==> config.mk <==
export PLATFORM = ihp-sg13g2
export DESIGN_NAME = zx_cart_bus_ctrl_flat
export DESIGN_NICKNAME = d
export VERILOG_FILES = /design/src/rtl/zx_cart_pkg.sv /design/src/rtl/zx_cart_bus_ctrl_if.sv /design/src/rtl/zx_cart_sync.sv /design/src/rtl/zx_cart_bus_ctrl.sv /design/src/flat_wrapper.sv
export SDC_FILE = /design/constraint.sdc
export NUM_CORES = 1
export LEC_CHECK = 0
export ABC_CLOCK_PERIOD_IN_PS = 2580
export BUFFER_PORTS_ARGS = -buffer_cell sg13g2_buf_2
export CAP_MARGIN = 20
export CORE_MARGIN = 20
export CORE_UTILIZATION = 45
export CTS_BUF_LIST = sg13g2_buf_16
export DETAILED_ROUTE_END_ITERATION = 10
export PLACE_DENSITY = 0.79
export SYNTH_ARGS = -nofsm -noshare
export SYNTH_HDL_FRONTEND = slang
export SYNTH_HIERARCHICAL = 1
export SYNTH_SLANG_ARGS = --single-unit
==> constraint.sdc <==
create_clock -name clk -period 2.58 [get_ports clk]
set_input_delay 0.129 -clock clk [delete_from_list [all_inputs] [get_ports clk]]
set_output_delay 0.129 -clock clk [all_outputs]
set_load 0.03 [all_outputs]
==> src/rtl/zx_cart_pkg.sv <==
// zx_cart_pkg: shared types and constants for the ZX cartridge bus controller.
// FSM state enum, I/O port decode keys, ctl bit indices and the debug view.
package zx_cart_pkg;

   typedef enum logic [1:0] {
      IDLE     = 2'd0,
      IO_WR    = 2'd1,
      IO_RD    = 2'd2,
      WAIT_END = 2'd3
   } state_t;

   // Port decode keys, compared against {a15, a14, a13, a7}
   localparam logic [3:0] BANK_PORT = 4'b1100;
   localparam logic [3:0] CTL_PORT  = 4'b1010;

   // ctl register bit indices
   localparam int CTL_DISABLE = 7;
   localparam int CTL_LOCK    = 6;

   // Internal view exposed for observation of the FSM and registers
   typedef struct packed {
      state_t     state;
      logic [7:0] bank;
      logic [7:0] ctl;
      logic       locked;
   } dbg_t;

   // One-hot-low chip select for a 2-bit chip number (bit 0 is CS0)
   function automatic logic [3:0] cs_decode(input logic [1:0] sel);
      return ~(4'b0001 << sel);
   endfunction

endpackage

==> src/rtl/zx_cart_bus_ctrl_if.sv <==
// zx_cart_bus_ctrl_if: Z80 side strobes/address/data plus cartridge ROM outputs.
// master = Z80 / bus driver side, slave = the controller.
interface zx_cart_bus_ctrl_if;

   logic       iorq_n;
   logic       mreq_n;
   logic       rd_n;
   logic       wr_n;
   logic       a7;
   logic       a13;
   logic       a14;
   logic       a15;
   logic [7:0] d_in;
   logic [7:0] d_out;
   logic       d_oe;
   logic [5:0] cr_rom_a;
   logic [3:0] cr_rom_cs;
   logic       cr_rom_oe_n;
   logic       zx_rom_blk;

   modport master (
      output iorq_n, mreq_n, rd_n, wr_n, a7, a13, a14, a15, d_in,
      input  d_out, d_oe, cr_rom_a, cr_rom_cs, cr_rom_oe_n, zx_rom_blk
   );

   modport slave (
      input  iorq_n, mreq_n, rd_n, wr_n, a7, a13, a14, a15, d_in,
      output d_out, d_oe, cr_rom_a, cr_rom_cs, cr_rom_oe_n, zx_rom_blk
   );

endinterface

==> src/rtl/zx_cart_sync.sv <==
// zx_cart_sync: STAGES-deep flop chain bringing one asynchronous strobe into
// the clk domain. Reset loads the inactive level RESET_VAL (strobes are active
// low, so the default is 1). STAGES must be 2 or 3.
module zx_cart_sync #(
   parameter int   STAGES    = 2,
   parameter logic RESET_VAL = 1'b1
) (
   input  logic clk,
   input  logic reset,
   input  logic d_i,
   output logic q_o
);

   logic [STAGES-1:0] sync_q;

   // Shift the raw strobe through the synchroniser chain
   always_ff @(posedge clk) begin
      if (reset) sync_q <= {STAGES{RESET_VAL}};
      else       sync_q <= {sync_q[STAGES-2:0], d_i};
   end

   assign q_o = sync_q[STAGES-1];

endmodule

==> src/rtl/zx_cart_bus_ctrl.sv <==
// zx_cart_bus_ctrl: Z80 cartridge bank/control port controller.
// I/O writes to the bank or ctl port are captured while the cycle is open and
// committed once IORQ is released and no memory cycle is in flight, so a bank
// switch can never land in the middle of an opcode fetch. Cycles that stay
// open for ABORT_CYCLES clocks are abandoned without a commit.
// Optional build macro ZX_CART_LOCK_EN: a committed ctl write with the LOCK bit
// set freezes bank and ctl until reset.
module zx_cart_bus_ctrl
   import zx_cart_pkg::*;
#(
   parameter int SYNC_STAGES  = 2,
   parameter int ABORT_CYCLES = 255
) (
   input  logic              clk,
   input  logic              reset,
   zx_cart_bus_ctrl_if.slave bus,
   output dbg_t              dbg_o
);

   localparam int               CNT_W      = (ABORT_CYCLES < 2) ? 1 : $clog2(ABORT_CYCLES);
   localparam logic [CNT_W-1:0] ABORT_LAST = CNT_W'(ABORT_CYCLES - 1);

   state_t           state_q;
   logic [7:0]       bank_q;
   logic [7:0]       ctl_q;
   logic [7:0]       pend_q;
   logic             port_ctl_q;   // 1: last hit was ctl port, 0: bank port
   logic [CNT_W-1:0] abort_cnt_q;
   logic [CNT_W-1:0] abort_cnt_d;

   logic iorq_s, mreq_s, rd_s, wr_s;
   logic [3:0] addr_key;
   logic bank_hit, ctl_hit, port_hit;
   logic abort_hit;
   logic commit_ev, commit_en;
   logic lock_q;
   logic rom_access;

   zx_cart_sync #(.STAGES(SYNC_STAGES)) u_sync_iorq (.clk(clk), .reset(reset), .d_i(bus.iorq_n), .q_o(iorq_s));
   zx_cart_sync #(.STAGES(SYNC_STAGES)) u_sync_mreq (.clk(clk), .reset(reset), .d_i(bus.mreq_n), .q_o(mreq_s));
   zx_cart_sync #(.STAGES(SYNC_STAGES)) u_sync_rd   (.clk(clk), .reset(reset), .d_i(bus.rd_n),   .q_o(rd_s));
   zx_cart_sync #(.STAGES(SYNC_STAGES)) u_sync_wr   (.clk(clk), .reset(reset), .d_i(bus.wr_n),   .q_o(wr_s));

   // Address is only looked at in IDLE while synchronised IORQ is low
   assign addr_key = {bus.a15, bus.a14, bus.a13, bus.a7};
   assign bank_hit = (addr_key == BANK_PORT);
   assign ctl_hit  = (addr_key == CTL_PORT);
   assign port_hit = bank_hit | ctl_hit;

   assign abort_cnt_d = abort_cnt_q + CNT_W'(1);
   assign abort_hit   = (abort_cnt_q == ABORT_LAST);

   // Commit point: IORQ released and no memory cycle in progress
   assign commit_ev = (state_q == IO_WR) && iorq_s && mreq_s;

`ifdef ZX_CART_LOCK_EN
   // Lock latches on the first committed ctl write carrying the LOCK bit
   always_ff @(posedge clk) begin
      if (reset)                                         lock_q <= 1'b0;
      else if (commit_en && port_ctl_q && pend_q[CTL_LOCK]) lock_q <= 1'b1;
   end
   assign commit_en = commit_ev && !lock_q;
`else
   assign lock_q    = 1'b0;
   assign commit_en = commit_ev;
`endif

   // Bus-cycle FSM: port decode, write capture, deferred commit and abort
   always_ff @(posedge clk) begin
      if (reset) begin
         state_q     <= IDLE;
         bank_q      <= '0;
         ctl_q       <= '0;
         pend_q      <= '0;
         port_ctl_q  <= 1'b0;
         abort_cnt_q <= '0;
      end else begin
         case (state_q)
            IDLE: begin
               abort_cnt_q <= '0;
               if (!iorq_s) begin
                  if (!rd_s && !wr_s) begin
                     state_q <= WAIT_END;
                  end else if (!rd_s || !wr_s) begin
                     if (port_hit) begin
                        // exactly one of rd/wr is low here
                        state_q    <= wr_s ? IO_RD : IO_WR;
                        port_ctl_q <= ctl_hit;
                     end else begin
                        state_q <= WAIT_END;
                     end
                  end
               end
            end
            IO_WR: begin
               if (iorq_s && mreq_s) begin
                  if (commit_en) begin
                     if (port_ctl_q) ctl_q  <= pend_q;
                     else            bank_q <= pend_q;
                  end
                  state_q <= IDLE;
               end else if (abort_hit) begin
                  state_q <= WAIT_END;
               end else begin
                  abort_cnt_q <= abort_cnt_d;
                  if (!iorq_s) pend_q <= bus.d_in;
               end
            end
            IO_RD: begin
               if (iorq_s) begin
                  state_q <= IDLE;
               end else if (abort_hit) begin
                  state_q <= WAIT_END;
               end else begin
                  abort_cnt_q <= abort_cnt_d;
               end
            end
            WAIT_END: begin
               if (iorq_s) state_q <= IDLE;
            end
            default: state_q <= IDLE;
         endcase
      end
   end

   // Read-back path; the drive enable uses raw strobes so the bus is released
   // the moment the Z80 ends the cycle
   assign bus.d_out = port_ctl_q ? ctl_q : bank_q;
   assign bus.d_oe  = (state_q == IO_RD) && !bus.iorq_n && !bus.rd_n;

   // Cartridge page/chip select: bank[7:6] selects the chip, bank[5:0] the page
   assign bus.cr_rom_a  = bus.a13 ? bank_q[5:0] : 6'd0;
   assign bus.cr_rom_cs = bus.a13 ? cs_decode(bank_q[7:6]) : 4'b1110;

   // Internal ROM is blocked whenever the cartridge answers a low-16K read
   assign rom_access      = !bus.mreq_n && !bus.rd_n && !bus.a15 && !bus.a14 && !ctl_q[CTL_DISABLE];
   assign bus.cr_rom_oe_n = !rom_access;
   assign bus.zx_rom_blk  = rom_access;

   assign dbg_o.state  = state_q;
   assign dbg_o.bank   = bank_q;
   assign dbg_o.ctl    = ctl_q;
   assign dbg_o.locked = lock_q;

endmodule

==> src/flat_wrapper.sv <==
// flat-port wrapper written by rule: the top's interface ports become plain ports
module zx_cart_bus_ctrl_flat import zx_cart_pkg::*;
#(
   parameter int SYNC_STAGES  = 2,
   parameter int ABORT_CYCLES = 255
)
  (clk, reset, dbg_o, bus_iorq_n, bus_mreq_n, bus_rd_n, bus_wr_n, bus_a7, bus_a13, bus_a14, bus_a15, bus_d_in, bus_d_out, bus_d_oe, bus_cr_rom_a, bus_cr_rom_cs, bus_cr_rom_oe_n, bus_zx_rom_blk);
  zx_cart_bus_ctrl_if bus_i ();
  input  logic clk;
  input  logic reset;
  output dbg_t dbg_o;
  input wire logic [$bits(bus_i.iorq_n)-1:0] bus_iorq_n;
  input wire logic [$bits(bus_i.mreq_n)-1:0] bus_mreq_n;
  input wire logic [$bits(bus_i.rd_n)-1:0] bus_rd_n;
  input wire logic [$bits(bus_i.wr_n)-1:0] bus_wr_n;
  input wire logic [$bits(bus_i.a7)-1:0] bus_a7;
  input wire logic [$bits(bus_i.a13)-1:0] bus_a13;
  input wire logic [$bits(bus_i.a14)-1:0] bus_a14;
  input wire logic [$bits(bus_i.a15)-1:0] bus_a15;
  input wire logic [$bits(bus_i.d_in)-1:0] bus_d_in;
  output wire logic [$bits(bus_i.d_out)-1:0] bus_d_out;
  output wire logic [$bits(bus_i.d_oe)-1:0] bus_d_oe;
  output wire logic [$bits(bus_i.cr_rom_a)-1:0] bus_cr_rom_a;
  output wire logic [$bits(bus_i.cr_rom_cs)-1:0] bus_cr_rom_cs;
  output wire logic [$bits(bus_i.cr_rom_oe_n)-1:0] bus_cr_rom_oe_n;
  output wire logic [$bits(bus_i.zx_rom_blk)-1:0] bus_zx_rom_blk;
  assign bus_i.iorq_n = bus_iorq_n;
  assign bus_i.mreq_n = bus_mreq_n;
  assign bus_i.rd_n = bus_rd_n;
  assign bus_i.wr_n = bus_wr_n;
  assign bus_i.a7 = bus_a7;
  assign bus_i.a13 = bus_a13;
  assign bus_i.a14 = bus_a14;
  assign bus_i.a15 = bus_a15;
  assign bus_i.d_in = bus_d_in;
  assign bus_d_out = bus_i.d_out;
  assign bus_d_oe = bus_i.d_oe;
  assign bus_cr_rom_a = bus_i.cr_rom_a;
  assign bus_cr_rom_cs = bus_i.cr_rom_cs;
  assign bus_cr_rom_oe_n = bus_i.cr_rom_oe_n;
  assign bus_zx_rom_blk = bus_i.zx_rom_blk;
  zx_cart_bus_ctrl #(.SYNC_STAGES(SYNC_STAGES), .ABORT_CYCLES(ABORT_CYCLES)) u_core (.clk(clk), .reset(reset), .bus(bus_i), .dbg_o(dbg_o));
endmodule
### Word-level counts from Yosys, hierarchy flattened

Cells that the tools add are included.

* flip-flop bits (word level): 43
* bits of input ports: 18
* output and inout port bits: 40
* word-level logic and storage cells: 75

* $add $sub $neg: 1
* equality and inequality tests: 11
* shift operators: 1
* mux-type cells: 17
* bitwise operators: 7
* reduce and logical (&&, ||, !) cells: 28

Operator list (count)
* 8-bit 2-to-1 mux: 4
* 8-bit one-hot mux with 3 select lines: 1
* 2-bit 2-to-1 mux: 9
* 4-bit AND reduction: 3
* 1-bit logical AND: 10
* 1-bit logical NOT: 9
* 8-bit by 1-bit adder with 8-bit output, second input constant: 1
* 4-bit equality test, second input constant: 2
* 8-bit equality test, second input constant: 1
* 2-bit inequality test, second input constant: 4
* 2-bit one-hot mux with 4 select lines: 1
* 6-bit 2-to-1 mux: 1
* 3-bit AND reduction: 2
* 1-bit NOT: 5
* 5-bit AND reduction: 1
* 2-bit equality test, second input constant: 2
* 4-bit 2-to-1 mux: 1
* 4-bit NOT: 1
* 1-bit by 2-bit << shifter with 4-bit output, first input constant: 1
* 3-bit by 1-bit inequality test with 1-bit output, second input constant: 1
* 3-bit nonzero test: 1
* 2-bit by 1-bit equality test with 1-bit output, second input constant: 1
* 2-bit logical NOT: 1
* 1-bit logical OR: 1
* 1-bit bitwise OR: 1

### Logic depth before layout (Yosys ltp)

Gate-level depths: netlist (run 1).

* depth after elaboration: 7
* depth in mapped cells: 6
* depth with buffers taken out: 4

### Cells and area by module

Netlist (run 1), hierarchy kept.

Modules (own cells, without submodules)
* zx_cart_bus_ctrl: times used 1, cells an instance 216, area an instance 3443.7 um2, sequential area each 1714.6 um2
* zx_cart_sync: times used 4, cells an instance 5, area an instance 123.4 um2, sequential area each 98.0 um2

### Worst setup path after synthesis (run 1)

Ideal clock, no wire load.

* path kind: reg-to-output
* start: reg u_core.ctl_q[7]
* end: out bus_cr_rom_oe_n
* arrival time: 1.061 ns
* required time: 2.451 ns
* path slack: 1.390 ns
* stages on the path, launching flop included: 3
* path buffers: 0
* path through: dfrbpq_1 > nor4_1 > inv_1

* cells in the longest elaborated chain, start to end: 3

Ends and longest elaborated chain
* start, declared: line zx_cart_bus_ctrl.sv:25 `logic [7:0] ctl_q;`
* start signal, assigned: line zx_cart_bus_ctrl.sv:98 `if (port_ctl_q) ctl_q <= pend_q;`
* 1-bit logical NOT: line zx_cart_bus_ctrl.sv:136 `assign rom_access = !bus.mreq_n && !bus.rd_n && !bus.a15 && !bus.a14 && !ctl_q[CTL_DISABLE];`
* 1-bit logical AND: line zx_cart_bus_ctrl.sv:136
* via bus_zx_rom_blk: line flat_wrapper.sv:26 `output wire logic [$bits(bus_i.zx_rom_blk)-1:0] bus_zx_rom_blk;`
* 1-bit logical NOT: line zx_cart_bus_ctrl.sv:137 `assign bus.cr_rom_oe_n = !rom_access;`
* end, declared: line flat_wrapper.sv:25 `output wire logic [$bits(bus_i.cr_rom_oe_n)-1:0] bus_cr_rom_oe_n;`

The timed path passes the listed nets, and every way through them passes these cells.

### Final worst setup path (run 1)

* start: reg u_core.state_q[0]
* end: reg u_core.bank_q[6]

* cells in the longest elaborated chain, start to end: 4

Ends and longest elaborated chain
* start, declared: line zx_cart_bus_ctrl.sv:23 `state_t state_q;`
* start signal, assigned: line zx_cart_bus_ctrl.sv:87 `state_q <= wr_s ? IO_RD : IO_WR;`
* 2-bit by 1-bit equality test with 1-bit output (*): line zx_cart_bus_ctrl.sv:54, zx_cart_bus_ctrl.sv:78
* 1-bit logical AND (2 in a row): line zx_cart_bus_ctrl.sv:54 `assign commit_ev = (state_q == IO_WR) && iorq_s && mreq_s;`
* 4-bit AND reduction (no line) (*)
* end signal, assigned: line zx_cart_bus_ctrl.sv:99 `else bank_q <= pend_q;`
* end, declared: line zx_cart_bus_ctrl.sv:24 `logic [7:0] bank_q;`

Mark *: on every way between the ends. The rest lies on a longest branch, timed or not.
A chain may end at the register's enable or synchronous reset.

==> results.txt, run 1 <==
----------------------------------------------------
[Worst setup path]
  Worst setup path category ... reg2reg
  Number of buffers and inverters on the critical path ... 0
  Slowest CP cell ... sg13g2_nand3b_1
  Max Fanout on Critical Path ... 8
  Critical path cell sequence ... nand3_1 -> nand3b_1 -> nand2_1 -> a21oi_1
  Maximum single-stage delay on the critical path ... 0.40 ns
  R2r setup slk ... ~1.3 ns
  Element type at the critical path start ... flop
  Capturing element type of the critical path ... flop
  Gate family responsible for the most delay along the worst path ... simple AND/OR/NAND/NOR gates
  WP data arrival ... 1.28 ns
  Data required time of the critical path ... 2.62 ns

[Yosys]
  Top post-synthesis cells by area ... sg13g2_dfrbpq_1 (54%), sg13g2_a21oi_1 (7.6%), sg13g2_nand2_1 (5.3%)
  Number of warnings issued by yosys ... 8
  Flip-flop and latch count after synthesis ... 43
  Sequential share of the synthesized area ... 0.535
  Post-synthesis instance area ... just under 0.004 mm2
  Flip-flop cell with the highest count after synthesis ... sg13g2_dfrbpq_1
  Top-area cell type share of the netlist area ... 0.535
  Synthesized area divided by synthesized cell count ... between 15 and 20 um2
  Count of mapped cells out of synthesis ... between 200 and 250
  Number of distinct library cells after synthesis ... 28
  Largest area contributor in the netlist ... sg13g2_dfrbpq_1

[Timing]
  Setup TNS ... 0 ns
  Number of endpoints with negative hold slack in the final report ... 0
  Highest achievable clock rate ... 803 MHz
  Final WS setup ... 1.33 ns
  Skew final ... ~0.0016 ns
  Max-fanout violation count ... 0
  Number of failing setup endpoints in the final timing report ... 0
  RSZ-0062 raised after global routing ... false
  Max-slew headroom ... 0.848
  Max-slew violations ... 0
  Worst Max-Slew Pin Slew ... 0.382 ns
  Worst Hold Margin ... 0.137 ns
  Final critical path time including I/O delays and setup ... ~1.2 ns
  Final cycle utilization of the critical path ... 0.483

[Pwr]
  Design Power ... 1.72 mW
  Sequential group share of total power ... 0.534
  IR Drop Worst-Case VDD ... around 5.2 mV
  Net switching fraction of the power ... 0.158
  Power density cells ... 335 mW/mm2
  Portion of total power attributed to the clock network ... 0.420
  Reported net switching power ... around 0.27 mW
  Internal power contribution ... 1.45 mW
  Portion of total power attributed to combinational logic ... 0.046
  Standby leakage power ... ~230 nW

[CTS]
  Number of levels in the clock H-tree ... 3
  Total number of clock tree sinks ... between 40 and 50
  CTS Buf Count ... 9
  Clock tree buffer depth ... 2
  Cell at the root of the clock tree ... sg13g2_buf_16
  Clock latency reported for the late side of the worst-skew pair ... 0.16 ns
  Clock transition time at the flip-flop clock pins of the worst setup and hold paths ... 0.02 ns
  CTS tree ... done
  Number of setup buffers added after CTS ... 0
  CTS hold repair buffers ... 0
  Count of cells resized by post-cts repair ... 0

[Layout]
  Footprint of the multi-input gates ... ~0.0016 mm2
  Combined flip-flop and latch cell area ... 0.00211 mm2
  Non-filler instance count after layout ... approximately 340
  Final standard cell utilization of the core ... 0.608
  Proportion of layout cells with a drive suffix above 1 ... 0.195
  Fill cells ... 465
  Area growth, synth to finish ... 30.4%
  Diodes inserted ... 0
  Post-route cell area ... 0.00513 mm2
  Final nets ... around 360

[Floorplanning]
  Core Rows ... 24
  Vertical die dimension ... 134 um
  DIE AREA ... 0.0178 mm2
  Num ports ... 58
  N_taps ... 0
  Std-Cell Core Area ... 0.00845 mm2
  Die W ... 134 um
  Initial core utilization ... 0.466

[Placement]
  Post-Place Cell Area ... 0.00470 mm2
  Gp weighted congestion ... 0.530
  DP Cell Count ... 330
  HPWL after DPL ... 6090 um
  Count of port buffers added during placement ... between 50 and 60
  Worst-case setup slack after placement ... 1.39 ns

[Drt]
  Wire length on Metal2 ... 4400 um
  Antenna-violating nets left ... 0
  Routed len/inst ... 23.0 um
  Sum of routed wire length over all layers ... 7930 um
  Metal3 Wirelength ... 3430 um
  Initial drt markers ... approximately 130
  Vias/cell ... 5.46
  Total number of vias ... 1,877
  Wire length on Metal4 ... 96 um
  Number of remaining DRC errors ... 0
  First-pass iteration count of the detailed router ... 4

[Run status]
  Result of the run ... completed

[Global routing]
  Global-route wire length before repair ... 12,200 um
  GRT overflow ... 0
  Via count of the first global-routing pass ... roughly 1.8k
  Pin count of the biggest net entering global routing ... 9
  Total GRT Usage ... 0.0632
  Initial antenna violation count ... 0

[Hold path]
  Hold WC Path Type ... in2reg

[Flow run]
  Maximum Capacitance Violations ... 0

----------------------------------------------------
==> Yosys cell counts (5+ instances only) <==
cell and count:
sg13g2_nand3_1 14, sg13g2_and2_1 6, sg13g2_mux2_1 9, sg13g2_nand2b_1 11
sg13g2_tiehi 5, sg13g2_nand2_1 29, sg13g2_a21oi_1 33, sg13g2_buf_1 9
sg13g2_o21ai_1 16, sg13g2_or2_1 10, sg13g2_nand4_1 7, sg13g2_inv_1 9
sg13g2_xor2_1 5, sg13g2_dfrbpq_1 43, sg13g2_nor2_1 7
==> final cells by class <==
type / instances / share of cell area
Clock inverter: 5 / 0.00530
Sequential cell: 43 / 0.410
Clock buffer: 9 / 0.0795
Timing Repair Buffer: 69 / 0.117
Tie cell: 44 / 0.0622
Inverter: 9 / 0.00954
Multi-Input combinational cell: 165 / 0.316
==> power by group through the flow <==
stage,registers [mW],clock network [mW],logic [mW]
after floorplan,0.925,0,0.0515
after global placement,0.924,0,0.0763
after detailed placement,0.924,0,0.0774
after CTS,0.917,0.734,0.0777
after global routing,0.919,0.755,0.0871
final,0.918,0.722,0.0787
==> worst paths after layout <==
path	startpoint	end	cells after the start
hold / removal	bus_wr_n	u_core/u_sync_wr/sync_q[0]	2
setup reg to reg	u_core/state_q[0]	u_core/bank_q[6]	4
setup / recovery	u_core/state_q[0]	u_core/bank_q[6]	4
hold reg to reg	u_core/u_sync_wr/sync_q[0]	u_core/u_sync_wr/sync_q[1]	1
==> registers in the layout, summed over array words and instances, names as in the netlist <==
signal / flops
u_core/port_ctl_q: 1
u_core/state_q: 2
u_core/pend_q: 8
u_core/ctl_q: 8
u_core/u_sync_wr/sync_q: 2
u_core/bank_q: 8
u_core/u_sync_iorq/sync_q: 2
u_core/u_sync_rd/sync_q: 2
u_core/abort_cnt_q: 8
u_core/u_sync_mreq/sync_q: 2
==> worst register-to-register path: stages (launching register included) <==
cell and delay, ns:
sg13g2_dfrbpq_1 0.25, sg13g2_nand3_1 0.23, sg13g2_nand3b_1 0.40, sg13g2_nand2_1 0.15
sg13g2_a21oi_1 0.09
==> metal layers <==
metal | up-vias | part of all wire | GRT usage
Metal1 | 1017 | - | -
Metal2 | 836 | 0.56 | 0.168
Metal3 | 24 | 0.43 | 0.0942
Metal4 | 0 | 0.012 | 0
Metal5 | - | 0 | 0
==> placed cells by master (no fill, tap or decap), types with 6 or more instances in the layout <==
cell and n:
sg13g2_buf_2 56, sg13g2_tiehi 43, sg13g2_mux2_1 9, sg13g2_nand3_1 14
sg13g2_and2_1 6, sg13g2_nor2_1 7, sg13g2_nand2_1 29, sg13g2_o21ai_1 16
sg13g2_nand2b_1 11, sg13g2_nand4_1 7, sg13g2_dfrbpq_1 43, sg13g2_a21oi_1 33
sg13g2_buf_1 13, sg13g2_inv_1 14, sg13g2_buf_16 9, sg13g2_or2_1 10
==> kinds of logic (layout without fill, tap and decap cells) <==
group	Yosys count	in the layout	synth area share
simple gates	99	99	0.229
mux	9	9	0.0415
other cells	6	44	0.0111
flops	43	43	0.535
buf+inv	22	92	0.0424
compound gates	52	52	0.123
xor+xnor	5	5	0.0184
No activity file was read; power rests on OpenSTA's default activity.
==> run 2, diff against run 1 <==
--- a/config.mk
+++ b/config.mk
@@ -5,7 +5,7 @@
 export SDC_FILE = /design/constraint.sdc
 export NUM_CORES = 1
 export LEC_CHECK = 0
-export ABC_CLOCK_PERIOD_IN_PS = 2580
+export ABC_CLOCK_PERIOD_IN_PS = 1300
 export BUFFER_PORTS_ARGS = -buffer_cell sg13g2_buf_2
 export CAP_MARGIN = 20
 export CORE_MARGIN = 20
==> constraint.sdc (replaced) <==
create_clock -name clk -period 1.3 [get_ports clk]
set_input_delay 0.065 -clock clk [delete_from_list [all_inputs] [get_ports clk]]
set_output_delay 0.065 -clock clk [all_outputs]
set_load 0.03 [all_outputs]
==> results.txt, run 2 (synthesis results as in run 1) <==
----------------------------------------------------
[Layout]
  Most frequent standard cell in the layout excluding fill and tap cells ... sg13g2_buf_2
  Final nets ... ~370
  Post-route cell area ... 0.00519 mm2
  Combined flip-flop and latch cell area ... about 0.0021 mm2
  Highest-count cells in the layout ignoring fill and taps ... sg13g2_buf_2 (58), sg13g2_dfrbpq_1 (43), sg13g2_tiehi (43)
  Final standard cell utilization of the core ... 0.615
  Fill cells ... 448
  Area growth, synth to finish ... 31.9%
  Footprint of the multi-input gates ... around 0.0016 mm2
  Non-filler instance count after layout ... 350
  Proportion of layout cells with a drive suffix above 1 ... 0.203
  Diodes inserted ... 0

[Global routing]
  Most used routing layer ... Metal2
  GRT overflow ... 0
  Pin count of the biggest net entering global routing ... 9
  Initial antenna violation count ... 0
  Metal4 track utilization from global routing ... 0.00107
  Total GRT Usage ... 0.0617
  Metal2 layer usage reported by global route ... 0.157
  Grt Metal3 use ... 0.0964
  Global-route wire length before repair ... approximately 12,000 um
  Via count of the first global-routing pass ... ~1.9k

[Placement]
  Count of port buffers added during placement ... 56
  DP Cell Count ... 333
  Worst-case setup slack after placement ... 0.0806 ns
  Gp weighted congestion ... roughly 0.53
  HPWL after DPL ... 6120 um
  Post-Place Cell Area ... about 0.0047 mm2

[CTS]
  Count of cells resized by post-cts repair ... 0
  Clock latency reported for the late side of the worst-skew pair ... 0.16 ns
  Clock transition time at the flip-flop clock pins of the worst setup and hold paths ... 0.02 ns
  CTS tree ... done
  Number of levels in the clock H-tree ... 3
  Total number of clock tree sinks ... 43
  Clock tree buffer depth ... 2
  CTS hold repair buffers ... 0
  CTS Buf Count ... 9
  Cell at the root of the clock tree ... sg13g2_buf_16

[Hold path]
  Count of cells along the worst hold path ... 2
  Endpoint, Worst Hold ... u_core/u_sync_wr/sync_q[0]
  Hold WC Path Type ... in2reg
  Critical hold path startpoint ... bus_wr_n

[Pwr]
  Sequential group share of total power ... 0.532
  Internal power contribution ... approximately 2.9 mW
  Portion of total power attributed to combinational logic ... 0.049
  Design Power ... ~3.4 mW
  Power density cells ... ~660 mW/mm2
  Portion of total power attributed to the clock network ... 0.419
  Net switching fraction of the power ... 0.159
  IR Drop Worst-Case VDD ... 6.54 mV
  Standby leakage power ... 232 nW
  Reported net switching power ... 0.545 mW

[Run status]
  Result of the run ... completed

[Timing]
  Worst Hold Margin ... roughly 0.077 ns
  Worst Max-Slew Pin Slew ... 0.332 ns
  Highest achievable clock rate ... 861 MHz
  Number of endpoints with negative hold slack in the final report ... 0
  Final WS setup ... 0.139 ns
  Max-slew violations ... 0
  Final critical path time including I/O delays and setup ... 1.16 ns
  Max-fanout violation count ... 0
  Max-slew headroom ... 0.868
  RSZ-0062 raised after global routing ... false
  Final cycle utilization of the critical path ... 0.893
  Skew final ... 0.00284 ns
  Number of failing setup endpoints in the final timing report ... 0
  Setup TNS ... 0 ns

[Worst setup path]
  R2r setup slk ... 0.14 ns
  Slowest CP cell ... sg13g2_dfrbpq_1
  Element type at the critical path start ... flop
  FF-to-FF path depth ... 7
  Crit. Startpoint ... u_core/state_q[0]
  Launching point of the worst reg2reg path ... u_core/state_q[0]
  Capturing element type of the critical path ... flop
  Worst setup path category ... reg2reg
  Max Fanout on Critical Path ... 8
  Data required time of the critical path ... 1.33 ns
  WP data arrival ... 1.19 ns
  Maximum single-stage delay on the critical path ... 0.23 ns
  Endpoint of the worst-slack reg-to-reg timing path ... u_core/abort_cnt_q[3]
  Critical path cell sequence ... nand3_1 -> buf_4 -> buf_1 -> nand3_1 -> buf_1 -> or3_1 -> a21oi_1

[Drt]
  Sum of routed wire length over all layers ... 7730 um
  First-pass iteration count of the detailed router ... 4
  Number of remaining DRC errors ... 0
  Total number of vias ... 1,827
  Routed len/inst ... between 20 and 25 um
  Antenna-violating nets left ... 0
  Initial drt markers ... about 110
  Vias/cell ... between 5 and 6

[Flow run]
  Maximum Capacitance Violations ... 0

[Floorplanning]
  N_taps ... 0
  Std-Cell Core Area ... 0.00845 mm2
  Vertical die dimension ... 134 um
  Die W ... around 130 um
  Initial core utilization ... 0.466
  DIE AREA ... 0.0178 mm2
  Num ports ... 58
  Core Rows ... 24

----------------------------------------------------
run 2: cell types whose count changed in the layout (fill, tap and decap cells not counted):
cell,previous run,this run
sg13g2_buf_1,13,15
sg13g2_buf_2,56,58
sg13g2_buf_4,0,2
run 2: final cells by class:
type | count | share of cell area
multi-input combinational | 165 | 0.312
timing repair buffer | 75 | 0.128
inverter | 9 | 0.00943
clock inverter | 5 | 0.00524
clock buffer | 9 | 0.0786
tie | 44 | 0.0615
sequential | 43 | 0.406
run 2: power by group through the flow:
stage	clock, mW	combinational [mW]	sequential [mW]
6_report	1.44	0.168	1.82
5_1_grt	1.51	0.188	1.82
4_1_cts	1.46	0.161	1.82
3_5_place_dp	0	0.160	1.83
3_3_place_gp	0	0.157	1.83
2_1_floorplan	0	0.102	1.84
run 2: per-layer routing:
metal   vias to the layer above  routed length, um  share of wire
Metal5                        -                  0              0
Metal4                        0                 79          0.010
Metal3                       20               3400           0.44
Metal2                      784               4250           0.55
Metal1                     1023                  -              -
run 2: worst max path at each step:
stage                       endpoint  cells past startpoint
2_1_floorplan        bus_cr_rom_oe_n                      2
5_1_grt        u_core/abort_cnt_q[3]                      7
4_1_cts              u_core/ctl_q[6]                      5
3_3_place_gp         u_core/ctl_q[0]                      5
6_report       u_core/abort_cnt_q[3]                      7
3_5_place_dp         u_core/ctl_q[1]                      5
run 2: what timing repair did:
item	in CTS	in global routing
setup endpoints to repair	0	6
hold endpoints to repair	0	0
setup buffers	0	3
run 2: critical path, delay by kind of cell, from the launching register on:
family                 cells  cell delay (ns)
and+or+nand+nor            3             0.38
buffers and inverters      3             0.35
DFF                        1             0.23
AOI/OAI and AO/OA          1             0.07
==> run 3, diff against run 2 <==
--- a/config.mk
+++ b/config.mk
@@ -5,7 +5,7 @@
 export SDC_FILE = /design/constraint.sdc
 export NUM_CORES = 1
 export LEC_CHECK = 0
-export ABC_CLOCK_PERIOD_IN_PS = 1300
+export ABC_CLOCK_PERIOD_IN_PS = 1400
 export BUFFER_PORTS_ARGS = -buffer_cell sg13g2_buf_2
 export CAP_MARGIN = 20
 export CORE_MARGIN = 20
==> constraint.sdc (replaced) <==
create_clock -name clk -period 1.4 [get_ports clk]
set_input_delay 0.07 -clock clk [delete_from_list [all_inputs] [get_ports clk]]
set_output_delay 0.07 -clock clk [all_outputs]
set_load 0.03 [all_outputs]
==> results.txt, run 3 (synthesis results as in run 1) <==
----------------------------------------------------
[Timing]
  Max-slew violations ... 0
  Worst Max-Slew Pin Slew ... 0.329 ns
  Skew final ... 0.00168 ns
  Setup TNS ... 0 ns
  Max-fanout violation count ... 0
  Final cycle utilization of the critical path ... 0.867
  Worst Hold Margin ... 0.0792 ns
  Number of failing setup endpoints in the final timing report ... 0
  Number of endpoints with negative hold slack in the final report ... 0
  Final critical path time including I/O delays and setup ... ~1.2 ns
  Max-slew headroom ... 0.869
  RSZ-0062 raised after global routing ... false
  Highest achievable clock rate ... 824 MHz

[Floorplanning]
  Vertical die dimension ... 134 um
  DIE AREA ... around 0.018 mm2
  Initial core utilization ... 0.466
  N_taps ... 0
  Core Rows ... 24
  Num ports ... 58
  Std-Cell Core Area ... between 0.008 and 0.009 mm2
  Die W ... roughly 130 um

[Drt]
  Routed len/inst ... approximately 22 um
  Metal3 Wirelength ... 3380 um
  Vias/cell ... 5.37
  Wire length on Metal4 ... 219 um
  Antenna-violating nets left ... 0
  Total number of vias ... about 1.9k
  Sum of routed wire length over all layers ... approximately 7700 um
  Initial drt markers ... 120
  Number of remaining DRC errors ... 0
  First-pass iteration count of the detailed router ... 4
  Wire length on Metal2 ... just over 4000 um

[Worst setup path]
  Capturing element type of the critical path ... flop
  Crit. Startpoint ... u_core/state_q[0]
  R2r setup slk ... 0.19 ns
  Number of buffers and inverters on the critical path ... 1
  Maximum single-stage delay on the critical path ... 0.27 ns
  Slowest CP cell ... sg13g2_nand3_1
  Max Fanout on Critical Path ... 8
  WP data arrival ... 1.25 ns
  Launching point of the worst reg2reg path ... u_core/state_q[0]
  Critical path cell sequence ... nand3_1 -> nor3_2 -> buf_1 -> nand2b_1 -> a21oi_1
  Worst setup path category ... reg2reg
  Element type at the critical path start ... flop
  Gate family responsible for the most delay along the worst path ... simple AND/OR/NAND/NOR gates
  Data required time of the critical path ... 1.44 ns

[Layout]
  Non-filler instance count after layout ... 346
  Area growth, synth to finish ... 30.8%
  Most frequent standard cell in the layout excluding fill and tap cells ... sg13g2_buf_2
  Proportion of layout cells with a drive suffix above 1 ... 0.197
  Highest-count cells in the layout ignoring fill and taps ... sg13g2_buf_2 (57), sg13g2_dfrbpq_1 (43), sg13g2_tiehi (43)
  Diodes inserted ... 0
  Post-route cell area ... 0.00515 mm2
  Final nets ... 361
  Fill cells ... 456

[CTS]
  Total number of clock tree sinks ... 43
  Number of setup buffers added after CTS ... 0
  CTS Buf Count ... 9
  CTS tree ... done
  Cell at the root of the clock tree ... sg13g2_buf_16
  Number of levels in the clock H-tree ... 3
  Clock latency reported for the late side of the worst-skew pair ... 0.16 ns
  Clock transition time at the flip-flop clock pins of the worst setup and hold paths ... 0.02 ns
  Count of cells resized by post-cts repair ... 0
  Clock tree buffer depth ... 2
  CTS hold repair buffers ... 0

[Global routing]
  GRT overflow ... 0
  Pin count of the biggest net entering global routing ... 9
  Global-route wire length before repair ... 11,900 um
  Total GRT Usage ... 0.0611
  Initial antenna violation count ... 0
  Via count of the first global-routing pass ... 1,873

[Placement]
  Post-Place Cell Area ... between 0.004 and 0.005 mm2
  HPWL after DPL ... 6100 um
  Gp weighted congestion ... 0.530
  DP Cell Count ... 332
  Count of port buffers added during placement ... 56

[Pwr]
  Portion of total power attributed to the clock network ... 0.421
  Reported net switching power ... 0.503 mW
  Portion of total power attributed to combinational logic ... 0.046
  Sequential group share of total power ... 0.533
  Design Power ... about 3.2 mW
  IR Drop Worst-Case VDD ... 5.01 mV
  Net switching fraction of the power ... 0.159
  Power density cells ... 616 mW/mm2
  Standby leakage power ... ~230 nW
  Internal power contribution ... 2.67 mW

[Flow run]
  Maximum Capacitance Violations ... 0

[Hold path]
  Hold WC Path Type ... in2reg
  Critical hold path startpoint ... bus_wr_n

[Run status]
  Result of the run ... completed

----------------------------------------------------
## run 3: cell count changes in the layout (fill, tap and decap cells not counted)
cell	delta
sg13g2_buf_4	-2
sg13g2_buf_1	-1
sg13g2_buf_2	-1
## run 3: power by group through the flow
stage                     sequential (mW)  combinational [mW]  clock (mW)
final                                1.69               0.147        1.33
after global routing                 1.69               0.164        1.40
after CTS                            1.69               0.146        1.35
after detailed placement             1.70               0.145           0
after global placement               1.70               0.144           0
after floorplan                      1.70              0.0948           0
## run 3: area by class of cell
class	instances	area (um2)	share of cell area
clock buffer	9	408	0.0793
multi-input combinational	165	1620	0.315
clock inverter	5	27.2	0.00529
sequential	43	2110	0.409
tie	44	319	0.0620
inverter	9	49.0	0.00951
timing repair buffer	71	619	0.120
## run 3: worst paths after layout
kind                                   to  cells past startpoint
max                       u_core/ctl_q[1]                      5
min            u_core/u_sync_wr/sync_q[0]                      2
max reg2reg               u_core/ctl_q[1]                      5
min reg2reg  u_core/u_sync_mreq/sync_q[1]                      1
## run 3: metrics by stage
stage	setup slack [ns]	util
final	0.186	0.610
after global routing	0.0630	0.610
after CTS	0.210	0.610
after detailed placement	0.225	0.558
after global placement	0.297	0.558
after floorplan	0.269	-
## run 3: layer usage
metal	global-route usage	share of wire
Metal4	0.00161	0.028
Metal3	0.0922	0.44
Metal5	0	0
Metal2	0.159	0.53
